## config.mk

```make
export PLATFORM = asap7
export DESIGN_NAME = regfile_wb_writer
export DESIGN_NICKNAME = d
export VERILOG_FILES = /design/src/rtl/wb_pkg.sv /design/src/rtl/wb_req_fifo.sv /design/src/rtl/regfile_wb_writer.sv
export SDC_FILE = /design/constraint.sdc
export NUM_CORES = 1
export LEC_CHECK = 0
export BUFFER_PORTS_ARGS = -buffer_cell BUFx4_ASAP7_75t_R
export CORE_ASPECT_RATIO = 1.4
export CORE_MARGIN = 0.75
export CORE_UTILIZATION = 61
export CORNER = BC
export DETAILED_ROUTE_END_ITERATION = 8
export MAX_ROUTING_LAYER = M5
export PLACE_DENSITY = 0.88
export SETUP_SLACK_MARGIN = 50.0
export SLEW_MARGIN = 20
export SYNTH_ARGS = -nofsm -noshare
export SYNTH_HDL_FRONTEND = slang
export SYNTH_SLANG_ARGS = --single-unit
```

## constraint.sdc

```tcl
# times in ps, capacitances in fF
create_clock -name clk -period 400 [get_ports clk]
set_input_delay 20 -clock clk [delete_from_list [all_inputs] [get_ports clk]]
set_output_delay 20 -clock clk [all_outputs]
set_load 5 [all_outputs]
```

## src/rtl/wb_pkg.sv

```systemverilog
// Shared types and defaults for the integer register file write-back path.
package wb_pkg;

    localparam int DEF_XLEN  = 64;
    localparam int DEF_AW    = 5;
    localparam int DEF_DEPTH = 4;

    typedef struct packed {
        logic [DEF_AW-1:0]   rd;
        logic [DEF_XLEN-1:0] data;
    } wb_req_t;

    localparam int ZERO_REG = 0;

endpackage

```

## src/rtl/wb_req_fifo.sv

```systemverilog
// In-order request FIFO for LSU/multi-cycle results; exposes its storage so the
// write-back stage can search pending values for decode bypass.
module wb_req_fifo
    import wb_pkg::*;
#(
    parameter int DEPTH = DEF_DEPTH,
    parameter type entry_t = wb_req_t,
    localparam int PW = $clog2(DEPTH),
    localparam int CW = PW + 1
) (
    input  logic                     clk,
    input  logic                     rst_n,
    input  logic                     push,
    input  entry_t                   push_data,
    input  logic                     pop,
    output entry_t                   head_data,
    output logic [CW-1:0]            count,
    output logic                     full,
    output logic                     empty,
    output entry_t [DEPTH-1:0]       entries,
    output logic [DEPTH-1:0]         entry_valid,
    output logic [PW-1:0]            tail_ptr
);

    entry_t [DEPTH-1:0] mem;
    logic   [PW-1:0]    head_ptr;
    logic               push_ok;
    logic               pop_ok;

    assign full      = (count == CW'(DEPTH));
    assign empty     = (count == '0);
    assign push_ok   = push & ~full;
    assign pop_ok    = pop & ~empty;
    assign head_data = mem[head_ptr];
    assign entries   = mem;

    // Pointers wrap naturally because DEPTH is a power of two; the extra count
    // bit is what separates full from empty.
    always_ff @(posedge clk or negedge rst_n) begin
        if (!rst_n) begin
            mem      <= '0;
            head_ptr <= '0;
            tail_ptr <= '0;
            count    <= '0;
        end else begin
            if (push_ok) begin
                mem[tail_ptr] <= push_data;
                tail_ptr      <= tail_ptr + PW'(1);
            end
            if (pop_ok) begin
                head_ptr <= head_ptr + PW'(1);
            end
            count <= count + CW'(push_ok) - CW'(pop_ok);
        end
    end

    // A slot is live when its distance from the head is below the occupancy.
    always_comb begin
        logic [PW-1:0] offset;
        offset      = '0;
        entry_valid = '0;
        for (int i = 0; i < DEPTH; i++) begin
            offset         = PW'(i) - head_ptr;
            entry_valid[i] = ({1'b0, offset} < count);
        end
    end

endmodule

```

## src/rtl/regfile_wb_writer.sv

```systemverilog
// Write-back producer: arbitrates EX and buffered LSU results onto the single
// register file write port and answers decode bypass queries.
module regfile_wb_writer
    import wb_pkg::*;
#(
    parameter int XLEN  = DEF_XLEN,
    parameter int AW    = DEF_AW,
    parameter int DEPTH = DEF_DEPTH,
    localparam int PW = $clog2(DEPTH),
    localparam int CW = PW + 1
) (
    input  logic            clk,
    input  logic            rst_n,
    input  logic            ex_valid,
    output logic            ex_ready,
    input  logic [AW-1:0]   ex_rd,
    input  logic [XLEN-1:0] ex_data,
    input  logic            lsu_valid,
    output logic            lsu_ready,
    input  logic [AW-1:0]   lsu_rd,
    input  logic [XLEN-1:0] lsu_data,
    output logic            rf_wen,
    output logic [AW-1:0]   rf_waddr,
    output logic [XLEN-1:0] rf_wdata,
    input  logic [AW-1:0]   byp_addr,
    output logic            byp_hit,
    output logic [XLEN-1:0] byp_data,
    output logic [CW-1:0]   fifo_count,
    output logic            idle
);

    typedef struct packed {
        logic [AW-1:0]   rd;
        logic [XLEN-1:0] data;
    } req_t;

    localparam logic [AW-1:0] ZERO_ADDR = AW'(ZERO_REG);

    logic               running;
    logic               fifo_push;
    logic               fifo_pop;
    logic               fifo_full;
    logic               fifo_empty;
    req_t               fifo_head;
    req_t               push_req;
    req_t [DEPTH-1:0]   fifo_entries;
    logic [DEPTH-1:0]   fifo_entry_valid;
    logic [PW-1:0]      fifo_tail;
    logic               sel_valid;
    req_t               sel_req;

    wb_req_fifo #(
        .DEPTH   (DEPTH),
        .entry_t (req_t)
    ) u_fifo (
        .clk         (clk),
        .rst_n       (rst_n),
        .push        (fifo_push),
        .push_data   (push_req),
        .pop         (fifo_pop),
        .head_data   (fifo_head),
        .count       (fifo_count),
        .full        (fifo_full),
        .empty       (fifo_empty),
        .entries     (fifo_entries),
        .entry_valid (fifo_entry_valid),
        .tail_ptr    (fifo_tail)
    );

    // Held low through reset so neither producer hands off while state is cleared.
    always_ff @(posedge clk or negedge rst_n) begin
        if (!rst_n) begin
            running <= 1'b0;
        end else begin
            running <= 1'b1;
        end
    end

    assign ex_ready  = running & ~fifo_full;
    assign lsu_ready = running & (fifo_count < CW'(DEPTH));
    assign fifo_push = lsu_valid & lsu_ready;
    assign push_req  = '{rd: lsu_rd, data: lsu_data};
    assign idle      = (fifo_count == '0) & ~rf_wen;

    // A full FIFO wins over EX so a steady EX stream cannot starve the LSU.
    always_comb begin
        sel_valid = 1'b0;
        sel_req   = '0;
        fifo_pop  = 1'b0;
        if (fifo_full) begin
            sel_valid = 1'b1;
            sel_req   = fifo_head;
            fifo_pop  = 1'b1;
        end else if (ex_valid && running) begin
            sel_valid = 1'b1;
            sel_req   = '{rd: ex_rd, data: ex_data};
        end else if (!fifo_empty) begin
            sel_valid = 1'b1;
            sel_req   = fifo_head;
            fifo_pop  = 1'b1;
        end
    end

    // x0 results are consumed but never written; address/data hold otherwise.
    always_ff @(posedge clk or negedge rst_n) begin
        if (!rst_n) begin
            rf_wen   <= 1'b0;
            rf_waddr <= '0;
            rf_wdata <= '0;
        end else begin
            rf_wen <= sel_valid && (sel_req.rd != ZERO_ADDR);
            if (sel_valid && (sel_req.rd != ZERO_ADDR)) begin
                rf_waddr <= sel_req.rd;
                rf_wdata <= sel_req.data;
            end
        end
    end

    // Oldest candidate first so younger matches overwrite; the FIFO scan runs
    // from the head side toward the tail, ending on the youngest entry.
    always_comb begin
        logic [PW-1:0] idx;
        idx      = '0;
        byp_hit  = 1'b0;
        byp_data = '0;
        if (byp_addr != ZERO_ADDR) begin
            if (rf_wen && (rf_waddr == byp_addr)) begin
                byp_hit  = 1'b1;
                byp_data = rf_wdata;
            end
            for (int k = DEPTH - 1; k >= 0; k--) begin
                idx = fifo_tail - PW'(k) - PW'(1);
                if (fifo_entry_valid[idx] && (fifo_entries[idx].rd == byp_addr)) begin
                    byp_hit  = 1'b1;
                    byp_data = fifo_entries[idx].data;
                end
            end
        end
    end

endmodule

```

# Word level (Yosys, flattened, before mapping)
# Index checks and enable logic that the tools add are counted.
[word_totals] register_bits=354 inputBits=147 output_inout_bits=141 elab_cells=108
[op_classes] addsub=14 magnitude_cmp=12 n_eq_ne=6 n_mux=41 bitwise_logic=9 n_reduce_logical=11
[op_table] operator="69-bit binary-select mux with 2-bit select" count=5
[op_table] operator="69-bit 2-to-1 mux" count=9
[op_table] operator="64-bit 2-to-1 mux" count=6
[op_table] operator="276-bit bitwise mux" count=1
[op_table] operator="69-bit demux with 2-bit select" count=1
[op_table] operator="5-bit == test" count=5
[op_table] operator="2-bit by 3-bit less-than comparator with 1-bit output, second input constant" count=6
[op_table] operator="1-bit 2-to-1 mux" count=15
[op_table] operator="2-bit by 3-bit less-than comparator with 1-bit output" count=4
[op_table] operator="5-bit nonzero test" count=2
[op_table] operator="1-bit binary-select mux with 2-bit select" count=4
[op_table] operator="1-bit logical AND" count=8
[op_table] operator="2-bit by 1-bit subtractor with 2-bit output, second input constant" count=4
[op_table] operator="1-bit bitwise AND" count=6
[op_table] operator="2-bit by 1-bit adder with 2-bit output, second input constant" count=2
[op_table] operator="1-bit by 2-bit subtractor with 2-bit output, first input constant" count=2
[op_table] operator="2-bit subtractor, first input constant" count=2
[op_table] operator="2-bit subtractor, second input constant" count=2
[op_table] operator="3-bit by 1-bit adder with 3-bit output" count=1
[op_table] operator="3-bit == test, second input constant" count=1
[op_table] operator="3-bit zero test" count=1
[op_table] operator="3-bit less-than comparator, second input constant" count=1
[op_table] operator="1-bit inverter" count=3
[op_table] operator="3-bit by 1-bit subtractor with 3-bit output" count=1
[op_table] operator="2-bit by 1-bit greater-or-equal comparator with 1-bit output, second input constant" count=1

# Depth between registers and ports, before layout
# Gate-level depths: netlist (run 1).
[depth] depth_word=11 depth_mapped=12 depth_no_buf=8

# Modules after synthesis
# From an unflattened synthesis (run 1), not the netlist that was laid out.
[unflattened] hier_cells=4052 hier_area_um2=459.605
[modules_own_cells] mod="regfile_wb_writer" n_inst=1 cells_per_inst=2426 area_per_inst_um2=242.888
[modules_own_cells] mod="wb_req_fifo" n_inst=1 cells_per_inst=1626 area_per_inst_um2=216.717

# Least setup slack after synthesis (run 1)
# Ideal clock, no wire load.
[synth_path] kind="register -> output" start="register u_fifo.tail_ptr[0]" end="output byp_data[10]" t_arrival_ps=284.5 required_ps=380.0 setup_slack_ps=95.5 path_stages_with_launch=12 path_buffers=3 cell_sequence="DFFASRHQNx1 > INVx1 > BUFx2 > OA211x2 > OR3x1 > AOI211x1 > AND4x1 > BUFx3 > BUFx2 > NAND2x1 > OA211x2 > OA21x2"
[synth_between] elab_chain_len=11 word_cells_on_any_way=35 classes_between="add/sub: 6; eq/ne: 4; mux: 21; reduce/logical: 4"
[synth_rtl] item="start: declaration" line_no="wb_req_fifo.sv:22" text="output logic [PW-1:0] tail_ptr"
[synth_rtl] item="start signal: assignment" line_no="wb_req_fifo.sv:48" text="tail_ptr <= tail_ptr + PW'(1);"
[synth_rtl] item="2-bit subtractor" line_no="regfile_wb_writer.sv:132" text="idx = fifo_tail - PW'(k) - PW'(1);"
[synth_rtl] item="2-bit by 1-bit subtractor with 2-bit output" line_no="regfile_wb_writer.sv:132"
[synth_rtl] item="69-bit binary-select mux with 2-bit select" line_no="regfile_wb_writer.sv:133, regfile_wb_writer.sv:135"
[synth_rtl] item="69-bit 2-to-1 mux (not written as such)" line_no="regfile_wb_writer.sv:135" text="byp_data = fifo_entries[idx].data;"
[synth_rtl] item="5-bit == test" line_no="regfile_wb_writer.sv:133" text="if (fifo_entry_valid[idx] && (fifo_entries[idx].rd == byp_addr)) begin"
[synth_rtl] item="1-bit logical AND" line_no="regfile_wb_writer.sv:133"
[synth_rtl] item="64-bit 2-to-1 mux (3 in a row)" line_no="regfile_wb_writer.sv:133"
[synth_rtl] item="64-bit 2-to-1 mux *" line_no="regfile_wb_writer.sv:133"
[synth_rtl] item="64-bit 2-to-1 mux *" line_no="regfile_wb_writer.sv:126" text="if (byp_addr != ZERO_ADDR) begin"
[synth_rtl] item="end: declaration" line_no="regfile_wb_writer.sv:27" text="output logic [XLEN-1:0] byp_data,"
# Mark *: on every way between the ends. The rest lies on a longest branch, timed or not. The select of a mux whose other input is x is not followed.

# Final worst setup path (run 1)
[layout_path] start="register u_fifo.tail_ptr[0]" end="output byp_data[36]"
# Same word-level chain as after synthesis.

==> qor.yml, run 1 <==
yosys.area.top_type_share: 0.311
vias_per_cell: 8.44
crit_path_frequent_cell: "BUFx6f"
drv_cap: 0
n_fill_cell: 3187
postSynthCellCount: 3590
drt_iter0_markers: 1384
grt_overflow_total: 0
setup_ws_ps: -61.2
period_needed_ps: 461
worstPathRequired_ps: 380
worst_slew_pin_slew_ps: 418
post-route-util: 0.750
routedWlPerCell_um: 2.85
final_net_count: 4676
yosysUniqueCellTypes: 34
die-area_um2: 791
p_leak_nw: 309
fin_crit_sh: 1.15
synth_area_leaders: "DFFASRHQNx1, AO21x1, OA211x2"
cp.arrival_ps: 441
failed_checks: "max-slew violations, negative setup slack"
setup_viol: 64
route.detailed.drc: 0
vias: 40300
crit_chain: "BUFx6f -> BUFx4f -> BUFx12f -> OA211x2 -> AO21x1 -> AO22x2 -> OA21x2 -> BUFx6f"
outcome: "complete, but fails checks"
cp.depth: 8
rsz0062_at_grt: "true"
grt_pass1_wl_um: 19800
clk_latency_ps: 72
initial_core_util: 0.614
yosysSeqAreaShare: 0.311
worst-setup-path-type: "reg -> out"
yosys_warnings: 1
io_buffers: 287
io_pins: 288
final-hold-violation-count: 0
synth_area_per_cell_um2: 0.120
grt_max_degree: 134
r2r_start: "u_fifo.head_ptr[0]"
cts.clk_slew.worst_paths_ps: 15
seq_area_um2: 134
power_density_nw_per_um2: 27800
synth_top_area_cell: "DFFASRHQNx1"
grt_usage: 0.256
clockBufferDepth: 3
drtPass1Iterations: 7
cts_made_buffers: 19
rows: 116
die_w_um: 24.0
whs_ps: 1.62
place_congestion: 0.702
routed_wl_um: 13600
core_um2: 704
crit_fanout: 133
startpoint: "u_fifo.tail_ptr[0]"
layout_common_cells: "AO21x1, BUFx2, NAND2x1, TIEHIx1"
fp.dieH_um: 33.0
multiInputGateArea_um2: 263
area.growth.synth_to_final_pct: 22.1
cts_tree: "built"
crit_path_start_kind: "flop"
h-tree-depth: 1
root_buffer: "BUFx8"
drive_above_1_share: 0.399
crit_slowest_cell: "OA211x2"
finClkSkew_ps: 9.03
crit_end: "byp_data[36]"
diodes: 0
fmax_mhz: 2170
grt_pass1_vias: 35700
hold_path_class: "in -> async"
synth-seq-cells: 354
cts.sink_count: 354
vdd_drop_max_uv: 14400
r2r_slack_ps: 16
layout_commonest_cell: "AO21x1"
post-dp-hpwl_um: 7890
ant_nets: 0
cp_num_buf_inv: 4
worst-r2r-cell-count: 8
netlist_area_um2: 432
final-max-slew-violation-count: 70
cp-end-kind: "primary output"
crit_family: "compound AO/OA/AOI/OAI gates"
slew_headroom: -0.307
worstReg2RegEnd: "rf_wdata[48]"
critical-path-max-stage-delay_ps: 84
==> stage by stage <==
stage,instances,instance area [um2],power (W),setup WS (ps),TNS (ps)
global placement,4197,468,0.0123,10.6,0
global route,4772,528,0.0149,-36.6,-1755
finish,4772,528,0.0147,-61.2,-1742
floorplan,3944,447,0.0111,95.5,0
detailed placement,4197,468,0.0124,4.42,0
CTS,4747,523,0.0141,-19.7,-909
==> layout make-up <==
type,instances,area share
multi-input cells,2647,0.498
flip-flops and latches,354,0.254
repair buffers,920,0.171
tie cells,355,0.0294
inverters,232,0.0199
clock buffers,31,0.0147
well taps,232,0.0128
clock inverters,1,0.000138
==> timing repair <==
item                       CTS  global route
resized for setup          236            46
setup endpoints to repair   99           128
hold buffers               458             1
setup buffers               37            19
cloned                      23             5
pin swaps                  122            44
hold endpoints to repair   422             1
==> power breakdown <==
part	switching (W)	internal [W]	leakage, nW	total [W]
logic	0.00521	0.00538	260	0.0106
clock network	0.000478	0.000540	7.61	0.00102
registers	0.000777	0.00227	40.6	0.00304
==> state kept, by name, summed over array words and instances (netlist names) <==
register	cells
running	1
u_fifo.head_ptr	2
u_fifo.entries	276
u_fifo.tail_ptr	2
rf_wen	1
rf_wdata	64
u_fifo.count	3
rf_waddr	5
==> per-layer routing <==
metal / vias up / GRT usage / wire length [um]
M5: 0 / 0.0335 / 449
M4: 454 / 0.0382 / 2380
M6: 0 / - / 0
M1: 14100 / - / -
M3: 4591 / 0.461 / 7290
M2: 21200 / 0.412 / 3480
M7: - / - / 0
==> cells in the mapped netlist <==
cell type,n
OAI21x1,8
AO211x2,1
OR4x1,5
INVx1,231
OA31x2,2
OR5x1,3
OA21x2,276
AND3x1,78
AOI22x1,4
AND2x4,1
OR3x1,10
AOI21x1,6
BUFx2,347
OA211x2,354
AO32x1,66
BUFx6f,9
AND4x1,2
MAJx2,2
TIEHIx1,1
AO22x1,69
NOR3x1,2
AOI211x1,68
DFFASRHQNx1,354
XNOR2x2,24
INVx2,1
NAND2x1,412
AO21x1,749
XOR2x2,6
OR2x2,4
BUFx3,6
NOR2x1,341
AND2x2,142
BUFx12f,1
AO221x1,5
==> cells by family after synthesis <==
logic type | count (synthesis) | share of synthesized area
adders and majority gates | 2 | 0.000608
xor gates and xnor gates | 30 | 0.0111
other | 1 | 0.000101
AOI/OAI and AO/OA | 1608 | 0.387
buffers and inverters | 595 | 0.0869
DFF | 354 | 0.311
and+or+nand+nor | 1000 | 0.203
==> worst register-to-register path, stage by stage, from the launching register on <==
cell	delay [ps]
DFFASRHQNx1	40
BUFx3	20
INVx3	19
BUFx6f	30
OA211x2	209
OA21x2	20
AO21x1	17
BUFx2	14
AO21x1	14
==> worst min-delay path by stage <==
stage,start,end,depth (start not counted)
final,rst_n,u_fifo.entries[163],5
after global routing,ex_data[50],rf_wdata[50],5
after CTS,lsu_data[52],u_fifo.entries[190],5
after detailed placement,rst_n,u_fifo.entries[32],1
after global placement,rst_n,u_fifo.entries[31],1
after floorplan,rst_n,rf_waddr[0],0
Note: power is estimated with default switching activity, not from simulation.
==> run 2, diff against run 1 <==
--- a/config.mk
+++ b/config.mk
@@ -6,7 +6,7 @@
 export NUM_CORES = 1
 export LEC_CHECK = 0
 export BUFFER_PORTS_ARGS = -buffer_cell BUFx4_ASAP7_75t_R
-export CORE_ASPECT_RATIO = 1.4
+export CORE_ASPECT_RATIO = 1.5
 export CORE_MARGIN = 0.75
 export CORE_UTILIZATION = 61
 export CORNER = BC
==> qor.yml, run 2 (synthesized netlist as in run 1, its figures left out) <==
outcome: "complete, but fails checks"
failed_checks: "max-slew violations, negative setup slack"
die_w_um: 23.2
clk_latency_ps: 72
drt_iter0_markers: 1488
crit_path_start_kind: "flop"
die-area_um2: 792
largest_register_ffs: 276
crit_chain: "BUFx6f -> BUFx6f -> BUFx10 -> BUFx12f -> AND2x2 -> AO21x1 -> NOR2x1 -> AO21x1 -> AO32x1 -> OA211x2 -> OA21x2 -> BUFx6f"
m2_usage: 0.404
grtUsagem4: 0.0388
vias_per_cell: 8.34
grt_usage: 0.252
routed_wl_um: 13300
h-tree-depth: 1
cts.sink_count: 354
worstPathRequired_ps: 380
crit_fanout: 96
io_pins: 288
drv_cap: 0
fp.dieH_um: 34.1
crit_path_frequent_cell: "BUFx6f"
grt_pass1_wl_um: 19500
crit_slowest_cell: "AND2x2"
area.growth.synth_to_final_pct: 21.4
diodes: 0
io_buffers: 287
rows: 120
ant_nets: 0
setup_viol: 65
core_um2: 703
slew_headroom: -0.0373
final_net_count: 4665
p_leak_nw: 304
place_congestion: 0.688
cp-end-kind: "primary output"
grt_pass1_vias: 35500
worst-setup-path-type: "reg -> out"
fin_crit_sh: 1.22
vdd_drop_max_uv: 17300
routedWlPerCell_um: 2.78
post-route-util: 0.746
n_fill_cell: 3143
grt_max_degree: 118
m3_usage: 0.444
rsz0062_at_grt: "true"
drtPass1Iterations: 4
clockBufferDepth: 3
vias: 39800
cts_tree: "built"
layout_common_cells: "AO21x1, BUFx2, NAND2x1, TIEHIx1"
r2r_slack_ps: 41
cp.arrival_ps: 467
hold_path_class: "in -> async"
layout_commonest_cell: "AO21x1"
post-dp-hpwl_um: 7800
busiest_layer: "M3"
cts_made_buffers: 19
final-max-slew-violation-count: 20
fmax_mhz: 2050
critical-path-max-stage-delay_ps: 54
finalPower_w: 0.0145
whs_ps: 1.86
post-place-ws_ps: 34.4
setup_ws_ps: -87.2
cts.clk_slew.worst_paths_ps: 16
root_buffer: "BUFx8"
worst_slew_pin_slew_ps: 332
final-hold-violation-count: 0
drive_above_1_share: 0.396
initial_core_util: 0.614
power_density_nw_per_um2: 27700
period_needed_ps: 487
grt_overflow_total: 0
route.detailed.drc: 0
finClkSkew_ps: 6.79
==> run 2: changes by cell type in the layout (fill, tap and decap cells not counted), sizes merged <==
cell   before  now
BUF       951  939
INV       232  237
AND2      150  146
NAND2     412  413
==> run 2: worst paths after layout <==
| check | startpoint | to | cells after the start |
|---|---|---|---|
| worst max-delay path | u_fifo.tail_ptr[1] | byp_data[36] | 12 |
| worst min-delay path | rst_n | rf_wdata[55] | 5 |
| worst max register to register | u_fifo.head_ptr[1] | rf_wdata[39] | 9 |
| worst min register to register | rf_waddr[4] | rf_waddr[4] | 1 |
| max in group asynchronous | rst_n | rf_wdata[32] | 5 |
| min in group clk | ex_data[49] | rf_wdata[49] | 5 |
==> run 2: stage by stage <==
step | TNS [ps] | cells | cell area (um2)
2_1_floorplan | 0 | 3944 | 447
3_3_place_gp | 0 | 4212 | 469
3_5_place_dp | 0 | 4212 | 469
4_1_cts | -1225 | 4746 | 521
5_1_grt | -2289 | 4770 | 525
6_report | -2190 | 4770 | 525
==> run 2: power breakdown <==
| part | switching [W] | internal [W] |
|---|---|---|
| clock | 0.000494 | 0.000500 |
| sequential | 0.000764 | 0.00227 |
| combinational | 0.00517 | 0.00535 |
==> run 2: critical path, delay by kind of cell (launching register included) <==
family	cells	cell delay, ps
flops	1	46
compound gates	5	91
simple gates	2	62
buf+inv	5	88
==> run 2: layer usage <==
metal / share of wire / routed length (um)
M7: 0 / 0
M6: 0 / 0
M5: 0.040 / 524
M4: 0.17 / 2260
M3: 0.54 / 7170
M2: 0.25 / 3300
==> run 2: final cells by class <==
class / count / area [um2] / area share
clock buffer: 28 / 7.06 / 0.0135
clock inverter: 5 / 0.671 / 0.00128
inverter: 232 / 10.3 / 0.0196
multi-input combinational: 2644 / 262 / 0.499
sequential: 354 / 134 / 0.256
tap: 240 / 7.00 / 0.0133
tie: 355 / 15.5 / 0.0296
timing repair buffer: 911 / 87.8 / 0.167
timing repair inverter: 1 / 0.0583 / 0.000111
==> run 2: timing repair <==
action | in CTS | in global routing
pin swaps | 49 | 22
hold endpoints to repair | 427 | 2
hold buffers | 454 | 2
cloned | 21 | 5
endpoints found under the setup margin | 116 | 122
setup buffers | 26 | 17
